`src/rtl/i2c_slave_responder.sv`:
```
// I2C target responder: oversampled SCL/SDA, START/STOP detection, address match,
// write-byte receive with ACK and read-byte transmit from local tx_data.
module i2c_slave_responder #(
    parameter logic [6:0] SLAVE_ADR   = 7'h68,
    parameter int         SYNC_STAGES = 2,
    parameter logic       NACK_WRITE  = 1'b0
) (
    input  logic       clk,
    input  logic       rst_n,
    input  logic       scl_i,
    input  logic       sda_i,
    output logic       sda_oe,
    input  logic [7:0] tx_data,
    output logic       tx_req,
    output logic [7:0] rx_data,
    output logic       rx_valid,
    output logic       start_det,
    output logic       stop_det,
    output logic       addr_match,
    output logic       rw,
    output logic       nack_det,
    output logic       busy
);

    localparam logic [2:0] IDLE     = 3'd0;
    localparam logic [2:0] ADDR     = 3'd1;
    localparam logic [2:0] ADDR_ACK = 3'd2;
    localparam logic [2:0] WR_DATA  = 3'd3;
    localparam logic [2:0] WR_ACK   = 3'd4;
    localparam logic [2:0] RD_DATA  = 3'd5;
    localparam logic [2:0] RD_ACK   = 3'd6;
    localparam logic [2:0] IGNORE   = 3'd7;

    logic [SYNC_STAGES-1:0] scl_sync, sda_sync;
    logic                   scl_s, sda_s, scl_d, sda_d;
    logic                   scl_rise, scl_fall, start_c, stop_c;
    logic [2:0]             state;
    logic [3:0]             cnt;
    logic [7:0]             shifter;

    // Idle bus is high, so sync flops reset to 1 to avoid a phantom edge.
    always_ff @(posedge clk or negedge rst_n) begin
        if (!rst_n) begin
            scl_sync <= '1;
            sda_sync <= '1;
            scl_d    <= 1'b1;
            sda_d    <= 1'b1;
        end else begin
            scl_sync <= {scl_sync[SYNC_STAGES-2:0], scl_i};
            sda_sync <= {sda_sync[SYNC_STAGES-2:0], sda_i};
            scl_d    <= scl_s;
            sda_d    <= sda_s;
        end
    end

    assign scl_s    = scl_sync[SYNC_STAGES-1];
    assign sda_s    = sda_sync[SYNC_STAGES-1];
    assign scl_rise = scl_s & ~scl_d;
    assign scl_fall = ~scl_s & scl_d;
    assign start_c  = scl_s & scl_d & ~sda_s & sda_d;
    assign stop_c   = scl_s & scl_d & sda_s & ~sda_d;

    // tx_data is consumed in the same cycle tx_req is high.
    assign tx_req = scl_fall & ~start_c & ~stop_c &
                    (((state == ADDR_ACK) & rw) | (state == RD_ACK));

    always_ff @(posedge clk or negedge rst_n) begin
        if (!rst_n) begin
            state      <= IDLE;
            cnt        <= 4'd0;
            shifter    <= 8'h00;
            sda_oe     <= 1'b0;
            rx_data    <= 8'h00;
            rx_valid   <= 1'b0;
            start_det  <= 1'b0;
            stop_det   <= 1'b0;
            addr_match <= 1'b0;
            rw         <= 1'b0;
            nack_det   <= 1'b0;
            busy       <= 1'b0;
        end else begin
            start_det <= 1'b0;
            stop_det  <= 1'b0;
            rx_valid  <= 1'b0;
            nack_det  <= 1'b0;
            if (start_c) begin
                state      <= ADDR;
                cnt        <= 4'd0;
                addr_match <= 1'b0;
                sda_oe     <= 1'b0;
                busy       <= 1'b1;
                start_det  <= 1'b1;
            end else if (stop_c) begin
                state      <= IDLE;
                sda_oe     <= 1'b0;
                addr_match <= 1'b0;
                busy       <= 1'b0;
                stop_det   <= 1'b1;
            end else begin
                case (state)
                    IDLE: ;
                    ADDR: begin
                        if (scl_rise) begin
                            shifter <= {shifter[6:0], sda_s};
                            cnt     <= cnt + 4'd1;
                        end else if (scl_fall && cnt == 4'd8) begin
                            if (shifter[7:1] == SLAVE_ADR) begin
                                sda_oe     <= 1'b1;
                                rw         <= shifter[0];
                                addr_match <= 1'b1;
                                state      <= ADDR_ACK;
                            end else begin
                                sda_oe <= 1'b0;
                                state  <= IGNORE;
                            end
                        end
                    end
                    ADDR_ACK: begin
                        if (scl_fall) begin
                            cnt <= 4'd0;
                            if (rw) begin
                                shifter <= tx_data;
                                sda_oe  <= ~tx_data[7];
                                state   <= RD_DATA;
                            end else begin
                                sda_oe <= 1'b0;
                                state  <= WR_DATA;
                            end
                        end
                    end
                    WR_DATA: begin
                        if (scl_rise) begin
                            shifter <= {shifter[6:0], sda_s};
                            cnt     <= cnt + 4'd1;
                            if (cnt == 4'd7) begin
                                rx_data  <= {shifter[6:0], sda_s};
                                rx_valid <= 1'b1;
                            end
                        end else if (scl_fall && cnt == 4'd8) begin
                            sda_oe <= ~NACK_WRITE;
                            state  <= WR_ACK;
                        end
                    end
                    WR_ACK: begin
                        if (scl_fall) begin
                            sda_oe <= 1'b0;
                            cnt    <= 4'd0;
                            state  <= WR_DATA;
                        end
                    end
                    RD_DATA: begin
                        // cnt counts bits already clocked out by the master.
                        if (scl_rise) begin
                            cnt <= cnt + 4'd1;
                        end else if (scl_fall) begin
                            if (cnt == 4'd8) begin
                                sda_oe <= 1'b0;
                                state  <= RD_ACK;
                            end else begin
                                sda_oe  <= ~shifter[6];
                                shifter <= {shifter[6:0], 1'b0};
                            end
                        end
                    end
                    RD_ACK: begin
                        if (scl_rise && sda_s) begin
                            nack_det <= 1'b1;
                            state    <= IGNORE;
                        end else if (scl_fall) begin
                            shifter <= tx_data;
                            sda_oe  <= ~tx_data[7];
                            cnt     <= 4'd0;
                            state   <= RD_DATA;
                        end
                    end
                    IGNORE: sda_oe <= 1'b0;
                    default: state <= IDLE;
                endcase
            end
        end
    end

endmodule

```
`config.mk`:
```
export PLATFORM = asap7
export DESIGN_NAME = i2c_slave_responder
export DESIGN_NICKNAME = d
export VERILOG_FILES = /design/src/rtl/i2c_slave_responder.sv
export SDC_FILE = /design/constraint.sdc
export NUM_CORES = 1
export LEC_CHECK = 0
export BUFFER_PORTS_ARGS = -buffer_cell BUFx2_ASAP7_75t_R
export CORE_AREA = 1.5 1.5 8.1 10.9
export CORNER = BC
export DETAILED_ROUTE_END_ITERATION = 10
export DIE_AREA = 0 0 9.6 12.4
export GPL_TIMING_DRIVEN = 1
export MAX_ROUTING_LAYER = M5
export PLACE_DENSITY = 0.85
export RECOVER_POWER = 25
export SYNTH_ARGS = -nofsm -noshare
export SYNTH_HDL_FRONTEND = slang
export SYNTH_SLANG_ARGS = --single-unit
```
`constraint.sdc`:
```
# times in ps, capacitances in fF
create_clock -name clk -period 190 [get_ports clk]
set_input_delay 9.5 -clock clk [delete_from_list [all_inputs] [get_ports clk]]
set_output_delay 9.5 -clock clk [all_outputs]
set_load 2 [all_outputs]
```
# Word level (Yosys, flattened, before mapping)

Index checks and enable logic that the tools add are counted.
Widths: inputs -> output; s select.

Register bits after elaboration: 37
Bits in latches: 0
Memory bits (writable): 0
ROM bits: 0
Input port bits: 12
Logic and storage cells: 159
Memories kept: 0

$add $sub $neg: 1
Multipliers: 0
Divide/modulo/power cells: 0
$lt $le $gt $ge: 0
Equality and inequality tests: 34
Shift-type cells: 0
Multiplexer cells: 67
Bitwise logic cells: 21
Reductions and logical operators: 20

Operator list:

| operator           | count |
|---|---|
| $mux 8             | 8 |
| $mux 3             | 15 |
| $ne 4x4->1 const B | 11 |
| $mux 1             | 35 |
| $reduce_and 11->1  | 3 |
| $pmux 8 s4         | 1 |
| $mux 4             | 5 |
| $pmux 3 s6         | 1 |
| $ne 2x2->1 const B | 8 |
| $eq 3x3->1 const B | 4 |
| $pmux 4 s3         | 1 |
| $and 1x1->1        | 11 |
| $not 1->1          | 9 |
| $reduce_bool 3->1  | 3 |
| $reduce_bool 9->1  | 1 |
| $reduce_and 4->1   | 2 |
| $reduce_bool 4->1  | 2 |
| $reduce_bool 8->1  | 1 |
| $eq 7x7->1 const B | 1 |
| $pmux 1 s7         | 1 |
| $eq 3x2->1 const B | 2 |
| $ne 3x1->1 const B | 2 |
| $reduce_and 6->1   | 1 |
| $ne 5x4->1 const B | 1 |
| 12 further kinds   | 14 |

# Depth between registers and ports, before layout

Gate-level depths: netlist of run 1.

Word-level depth: 8
Gate-level depth with buffers: 8
Mapped depth without buffers: 7

# Worst setup path before layout of run 1

Ideal clock, no wire load.

Path type: reg2reg
Start: register cnt[0]
End: register rx_data[2]
Setup time: 14.7 ps
Arrival time: 188.2 ps
Data required time: 175.3 ps
Path slack: -12.9 ps
Stages on the path, launching flop included: 7
Buffers on the path: 0
Period minus slack after synthesis: 202.9 ps
Cell sequence: DFFASRHQNx1 INVx1 AND3x1 AND5x1 NAND2x1 INVx2 OA21x2

Word-level cells in the longest chain between the ends: 2

RTL lines:

| item                              | line | source |
|---|---|---|
| from (decl)                       | 38   | `logic [3:0] cnt;` |
| from (signal assigned)            | 105  | `cnt <= cnt + 4'd1;` |
| from (signal assigned)            | 134  | `cnt <= cnt + 4'd1;` |
| from (signal assigned)            | 154  | `cnt <= cnt + 4'd1;` |
| $eq 4x3->1                        | 135  | `if (cnt == 4'd7) begin` |
| $reduce_and 5->1 (no source line) | -    |  |
| to (signal assigned)              | 136  | `rx_data <= {shifter[6:0], sda_s};` |
| to (decl)                         | 15   | `output logic [7:0] rx_data,` |

Every way passes these cells.
A chain may end at the register's enable or synchronous reset.

# Worst setup path after layout of run 1

Start: register state[2]
End: register state[1]

Word-level cells in the longest chain between the ends: 4
Elaborated cells between the ends (all ways): 21
Those cells by class: eq/ne: 16; mux: 3; reduce/logical: 2

RTL lines:

| item                               | line | source |
|---|---|---|
| from (decl)                        | 37   | `logic [2:0] state;` |
| from (signal assigned)             | 69   | `state <= IDLE;` |
| from (signal assigned)             | 87   | `state <= ADDR;` |
| from (signal assigned)             | 94   | `state <= IDLE;` |
| $eq 3x3->1 (tied with other cells) | 100  | `case (state)` |
| $pmux 3 s6                         | 100  |  |
| $mux 3                             | 93   | `end else if (stop_c) begin` |
| $mux 3                             | 86   | `if (start_c) begin` |

Several ways; a longest one is shown, not always the timed one.

==> results of run 1 <==
-- power breakdown --
part	internal (mW)	total, mW	switching (mW)
combinational	0.447	0.876	0.429
sequential	0.321	0.374	0.0535
clock	0.0471	0.158	0.111
-- path summary, 6_finish.rpt --
path / startpoint / endpoint / slack [ps]
max in group asynchronous: rst_n / cnt[1] / 127
min reg2reg: scl_sync[0] / scl_sync[1] / 32
max: state[2] / state[1] / -7
min: rst_n / scl_d / 2
max reg2reg: state[2] / state[1] / -7
min in group clk: sda_i / sda_sync[0] / 3
-- logic make-up after synthesis --
group / after synthesis / synth area share (%)
AO/OA/AOI/OAI: 65 / 23.12
buffers and inverters: 47 / 9.592
other: 1 / 0.1439
flip-flops: 37 / 46.14
AND/OR/NAND/NOR: 68 / 20.48
XOR/XNOR: 1 / 0.5276
-- critical path, stage by stage (launching register included) --
cell and delay [ps]:
DFFASRHQNx1 53, BUFx6f 20, OR3x1 23, OR3x1 20
OA211x2 31, OA211x2 28, AO21x2 18
-- routing by layer --
layer	GRT usage (%)	part of all wire [%]
M6	-	0
M4	1.682	6.9
M2	12.52	31
M3	16.16	58
M5	2.332	3.3
M7	-	0
-- through the flow --
step	area (um^2)	util (%)	setup slack (ps)	hold slack (ps)	total power, mW
global placement	38.42	63.52	-3.339	10.61	1.152
detailed placement	38.42	63.52	-8.165	10.63	1.165
finish	41.80	69.12	-7.434	1.659	1.408
floorplan	32.41	-	-4.267	-16.29	1.000
CTS	41.29	68.27	-5.373	0.4307	1.384
global route	41.80	69.12	-9.824	0.6068	1.452
-- area by class of cell --
type	instances	area share, %
well taps	68	4.744
clock inverters	3	0.6278
flip-flops and latches	37	33.55
inverters	38	4.465
repair buffers	89	18.31
clock buffers	5	0.8720
multi-input cells	134	33.55
tie cells	37	3.872
-- flip-flops by register name, summed over array words and instances (netlist names) --
register    flops
scl_d           1
stop_det        1
rx_data         8
addr_match      1
shifter         8
sda_oe          1
cnt             4
sda_d           1
nack_det        1
scl_sync        2
sda_sync        2
rw              1
start_det       1
rx_valid        1
busy            1
state           3
-- cell usage after synthesis (all sizes together), types with 2 or more instances --
| cell | instances | area share [%] |
|---|---|---|
| AND2 | 5 | 1.4 |
| AND3 | 12 | 3.5 |
| AND4 | 2 | 0.72 |
| AO21 | 24 | 7.0 |
| AO221 | 2 | 0.96 |
| AO32 | 2 | 0.77 |
| AOI21 | 3 | 1.2 |
| BUF | 9 | 3.6 |
| DFFASRHQN | 37 | 46 |
| INV | 38 | 5.9 |
| NAND2 | 24 | 6.9 |
| NOR2 | 9 | 2.6 |
| OA21 | 14 | 4.7 |
| OA211 | 6 | 2.3 |
| OAI21 | 10 | 3.8 |
| OR3 | 8 | 2.3 |
| OR5 | 4 | 1.5 |
-- repair_timing --
item / 4_1_cts / 5_1_grt
endpoints found under the hold margin: 36 / 0
cloned: 0 / 0
resized for setup: 8 / 3
pin swaps: 9 / 12
hold buffers: 18 / 0
endpoints found under the setup margin: 20 / 25
setup buffers: 6 / 4
==> results.toml, run 1 <==
[critical_path]
cp.required_ps = 229
cp_data_arrival_time_ps = 236
crit_type = "flip-flop to flip-flop"
cp-end-kind = "flip-flop"
critPathMaxFanout = 7
r2r_cells = 6
worstSetupStartpointType = "flip-flop"

[logic_synthesis]
synth-seq-cells = 37
synth_cell_types = 37
synth_warnings = 1
ys_seq_area_share_pct = 46.14
synth_cells = 219
ys_async_sr_fraction_pct = 100.0
synth.avg_cell_area_um2 = 0.1388
ys.flop_type = "DFFASRHQNx1"
syn-cell-area_um2 = 30.40

[global_routing]
grt_pass1_vias = 2324
grt_use_total_pct = 8.892
grt_max_degree = 26
grt_pass1_wl_um = 1041
grt-ovfl-total = 0

[routing]
m4RoutedLength_um = 44
routedWlPerCell_um = 1.547
ant_nets = 0
firstDrtPassIters = 2
m2_length_um = 198
avgViaCountPerCell = 5.971
drc = 0
vias = 2454
wl_m3_um = 371
routed_wl_um = 636
first_iter_violations = 57

[sta]
period_needed_ps = 197.4
fin_ws_ps = -7.434
max_slew_margin_pct = 72.98
hold_viol_final = 0
grt_setup_unrepaired = "yes"
fin_crit_sh_pct = 103.9
slew_violations = 0
fmax_mhz = 5065
clock_skew_ps = 3.911
setup_viol = 11
worst_slew_pin_slew_ps = 86.45
setup_tns_ps = -37.24

[layout]
syn_to_final_growth_pct = 37.51
fillers = 310
diodes = 0
nets = 354
multi_input_area_um2 = 14.03
regArea_um2 = 14.03
final_layout_size_suffix_gt1_share_pct = 40.23
final_common_cell = "BUFx2"
fin_cells = 411
most-common-layout-cells = "BUFx2, DFFASRHQNx1, TIEHIx1, BUFx3, INVx1"

[cts]
clock_path_buffers = 2
cts_root_buffer = "BUFx2"
cts.clk_slew.worst_paths_ps = 29
clkSinkCount = 37
numCtsBuffers = 5
clk_latency_ps = 40
htree_levels = 2
cts_tree = "built"

[worst_hold_path]
hp-class = "input pin to asynchronous set/reset pin"

[pwr]
p_leak_nw = 22.06
vdd_ir_drop_max_mv = 7.624
p_per_area_nw_per_um2 = 33690

[run_status]
violations = "negative setup slack"
status = "complete, but fails checks"

[placed_design]
place_hpwl_um = 477.1
portBuffers = 28
dp.cells = 375
gp_congestion = 0.5619

[die]
ioPinCount = 29
die_h_um = 12.40
start_util_pct = 50.26
die_area_um2 = 119.0
coreArea_um2 = 60.48
die_width_um = 9.600
fp-row-count = 34

[flow_run]
drv_cap = 0
(Power assumes the default switching activity.)
==> inputs of run 2 (changes only) <==
ABC_AREA = 1   (was default)
CORE_AREA = 1.5 1.5 8.4 11.3   (was 1.5 1.5 8.1 10.9)
DIE_AREA = 0 0 9.9 12.8   (was 0 0 9.6 12.4)
PLACE_DENSITY = 0.86   (was 0.85)
==> run 2 against run 1 <==
Net effect:
- the run still ends with negative setup slack unresolved
- die area grew 6.5%
- critical path depth is 3 higher
- critical path type unchanged
- wire length is 5.5% higher
- critical endpoint unchanged
- first-iteration DRC count grew 8.8%
==> results.toml, run 2 <==
[run_status]
status = "complete, but fails checks"
violations = "negative setup slack"

[critical_path]
crit_buf_inv = 2
slowest_delay_ps = 56
r2r_cells = 9
cp.depth = 9
critPathMaxFanout = 5
slowest_stage = "DFFASRHQNx1"
r2r_slack_ps = -0.7
crit_type = "flip-flop to flip-flop"
cp-end-kind = "flip-flop"
reg2reg_from = "state[0]"
path_cells = "BUFx3 -> NOR2x1 -> NAND2x1 -> NOR2x1 -> OAI21x1 -> NAND2x2 -> INVx2 -> NAND2x2 -> OAI21x1"
cp_data_arrival_time_ps = 216
timing.rr.end = "state[1]"
cp.required_ps = 216
worstSetupStartpointType = "flip-flop"
crit_family = "simple AND/OR/NAND/NOR gates"

[logic_synthesis]
yosysTopAreaCellShare_pct = 41.57
synth-seq-cells = 37
synth_cells = 257
ys.flop_type = "DFFASRHQNx1"
synth_area_leader_cell = "DFFASRHQNx1"
syn-cell-area_um2 = 33.74
synth_cell_types = 28
ys_async_sr_fraction_pct = 100.0
synth.most_common_cell = "INVx1"
synth_warnings = 1
synth.avg_cell_area_um2 = 0.1313
ys_seq_area_share_pct = 41.57
synth.area.top_cells = "DFFASRHQNx1, NAND2x1, NOR2x1"
synth.top_cells.by_count = "INVx1, NAND2x1, NOR2x1"

[placed_design]
gp_congestion = 0.5682
place_hpwl_um = 494.3
portBuffers = 28

[layout]
final_common_cell = "BUFx2"
regArea_um2 = 14.03
multi_input_area_um2 = 17.01
diodes = 0
final_layout_size_suffix_gt1_share_pct = 32.89
syn_to_final_growth_pct = 33.54
top_regs = "rx_data x8, shifter x8, cnt x4"
most-common-layout-cells = "BUFx2, BUFx3, INVx1"
nets = 391
fillers = 328
final_core_util_pct = 69.52

[pwr]
p_leak_nw = 23.21
p_per_area_nw_per_um2 = 36230
vdd_ir_drop_max_mv = 10.59

[global_routing]
grt_use_total_pct = 8.391
grt-ovfl-total = 0
grt_pass1_wl_um = 1072
grt_pass1_vias = 2384
grt_max_degree = 38

[sta]
fin_ws_ps = -0.6794
setup_viol = 1
grt_setup_unrepaired = "yes"
hold_viol_final = 0
clock_skew_ps = 3.160
setup_tns_ps = -0.6794
worst_slew_pin_slew_ps = 131.6
max_slew_margin_pct = 58.87
fin_crit_sh_pct = 100.4
slew_violations = 0
period_needed_ps = 190.7
fmax_mhz = 5244

[cts]
numCtsBuffers = 5
cts_tree = "built"
clock_path_buffers = 2
clkSinkCount = 37
cts.clk_slew.worst_paths_ps = 25
clk_latency_ps = 38
htree_levels = 2
cts_root_buffer = "BUFx2"

[die]
start_util_pct = 52.06
ioPinCount = 29
coreArea_um2 = 64.81
die_h_um = 12.80
fp-row-count = 35
die_area_um2 = 126.7
die_width_um = 9.900

[routing]
drc = 0
routedWlPerCell_um = 1.491
vias = 2512
routed_wl_um = 671
first_iter_violations = 62
avgViaCountPerCell = 5.582
firstDrtPassIters = 5
ant_nets = 0

[worst_hold_path]
hp-class = "input pin to asynchronous set/reset pin"

[flow_run]
drv_cap = 0
## run 2: changes by cell type after synthesis, sizes merged, moves of 9 or more
cell | before | now
OA21 | 14 | 3
NOR2 | 9 | 41
INV | 38 | 47
OAI21 | 10 | 28
NAND2 | 24 | 40
AOI21 | 3 | 12
## run 2: where the power goes
part           internal [mW]  switching, mW  total [mW]
Sequential             0.317         0.0571       0.374
Combinational          0.436          0.608        1.04
Clock                  0.118         0.0965       0.215
## run 2: layer usage
metal	part of all wire, %	vias up	wire (um)	GRT usage, %
M1	-	1000	-	-
M4	5.7	26	38	1.465
M6	0	0	0	-
M2	34	1363	226	12.78
M5	3.4	0	23	1.690
M7	0	-	0	-
M3	57	123	383	14.95
## run 2: cell families after synthesis
family | after synthesis | synth area share [%]
AO/OA/AOI/OAI | 63 | 20.18
XOR/XNOR | 1 | 0.4754
buffers and inverters | 55 | 9.291
flip-flops | 37 | 41.57
other | 1 | 0.1296
AND/OR/NAND/NOR | 100 | 28.35
## run 2: final cells by class
| type | count | area share [%] |
|---|---|---|
| timing repair buffer | 87 | 15.89 |
| sequential | 37 | 31.13 |
| tie | 37 | 3.592 |
| multi-input combinational | 164 | 37.77 |
| inverter | 47 | 4.984 |
| tap | 70 | 4.531 |
| clock buffer | 8 | 2.104 |
## run 2: worst max-delay path by stage
stage | startpoint | end | slack [ps]
3_3_place_gp | sda_d | state[1] | 3
5_1_grt | state[0] | state[1] | -7
4_1_cts | sda_sync[1] | state[2] | 0.8
6_report | state[0] | state[1] | -0.7
3_5_place_dp | sda_d | state[1] | -0.5
2_1_floorplan | state[0] | cnt[2] | -0.02
## run 2: repair_timing
action	in CTS	in global routing
resized for setup	1	9
hold endpoints to repair	41	0
hold buffers	15	0
setup buffers	5	14
gates cloned	0	1
endpoints found under the setup margin	4	13
pin swaps	2	8
## run 2: per-stage QoR
step                      worst slack, ps  power (mW)  hold slack [ps]  instances  cell area (um^2)
after global routing               -7.009       1.684          -0.1541        450             45.05
after CTS                          0.8102       1.547            1.779        435             43.24
after detailed placement          -0.4925       1.312            10.73        407             40.75
final                             -0.6794       1.632           0.9644        450             45.05
after floorplan                  -0.02096       1.183           -16.29        293             35.31
after global placement              3.440       1.299            10.62        407             40.75
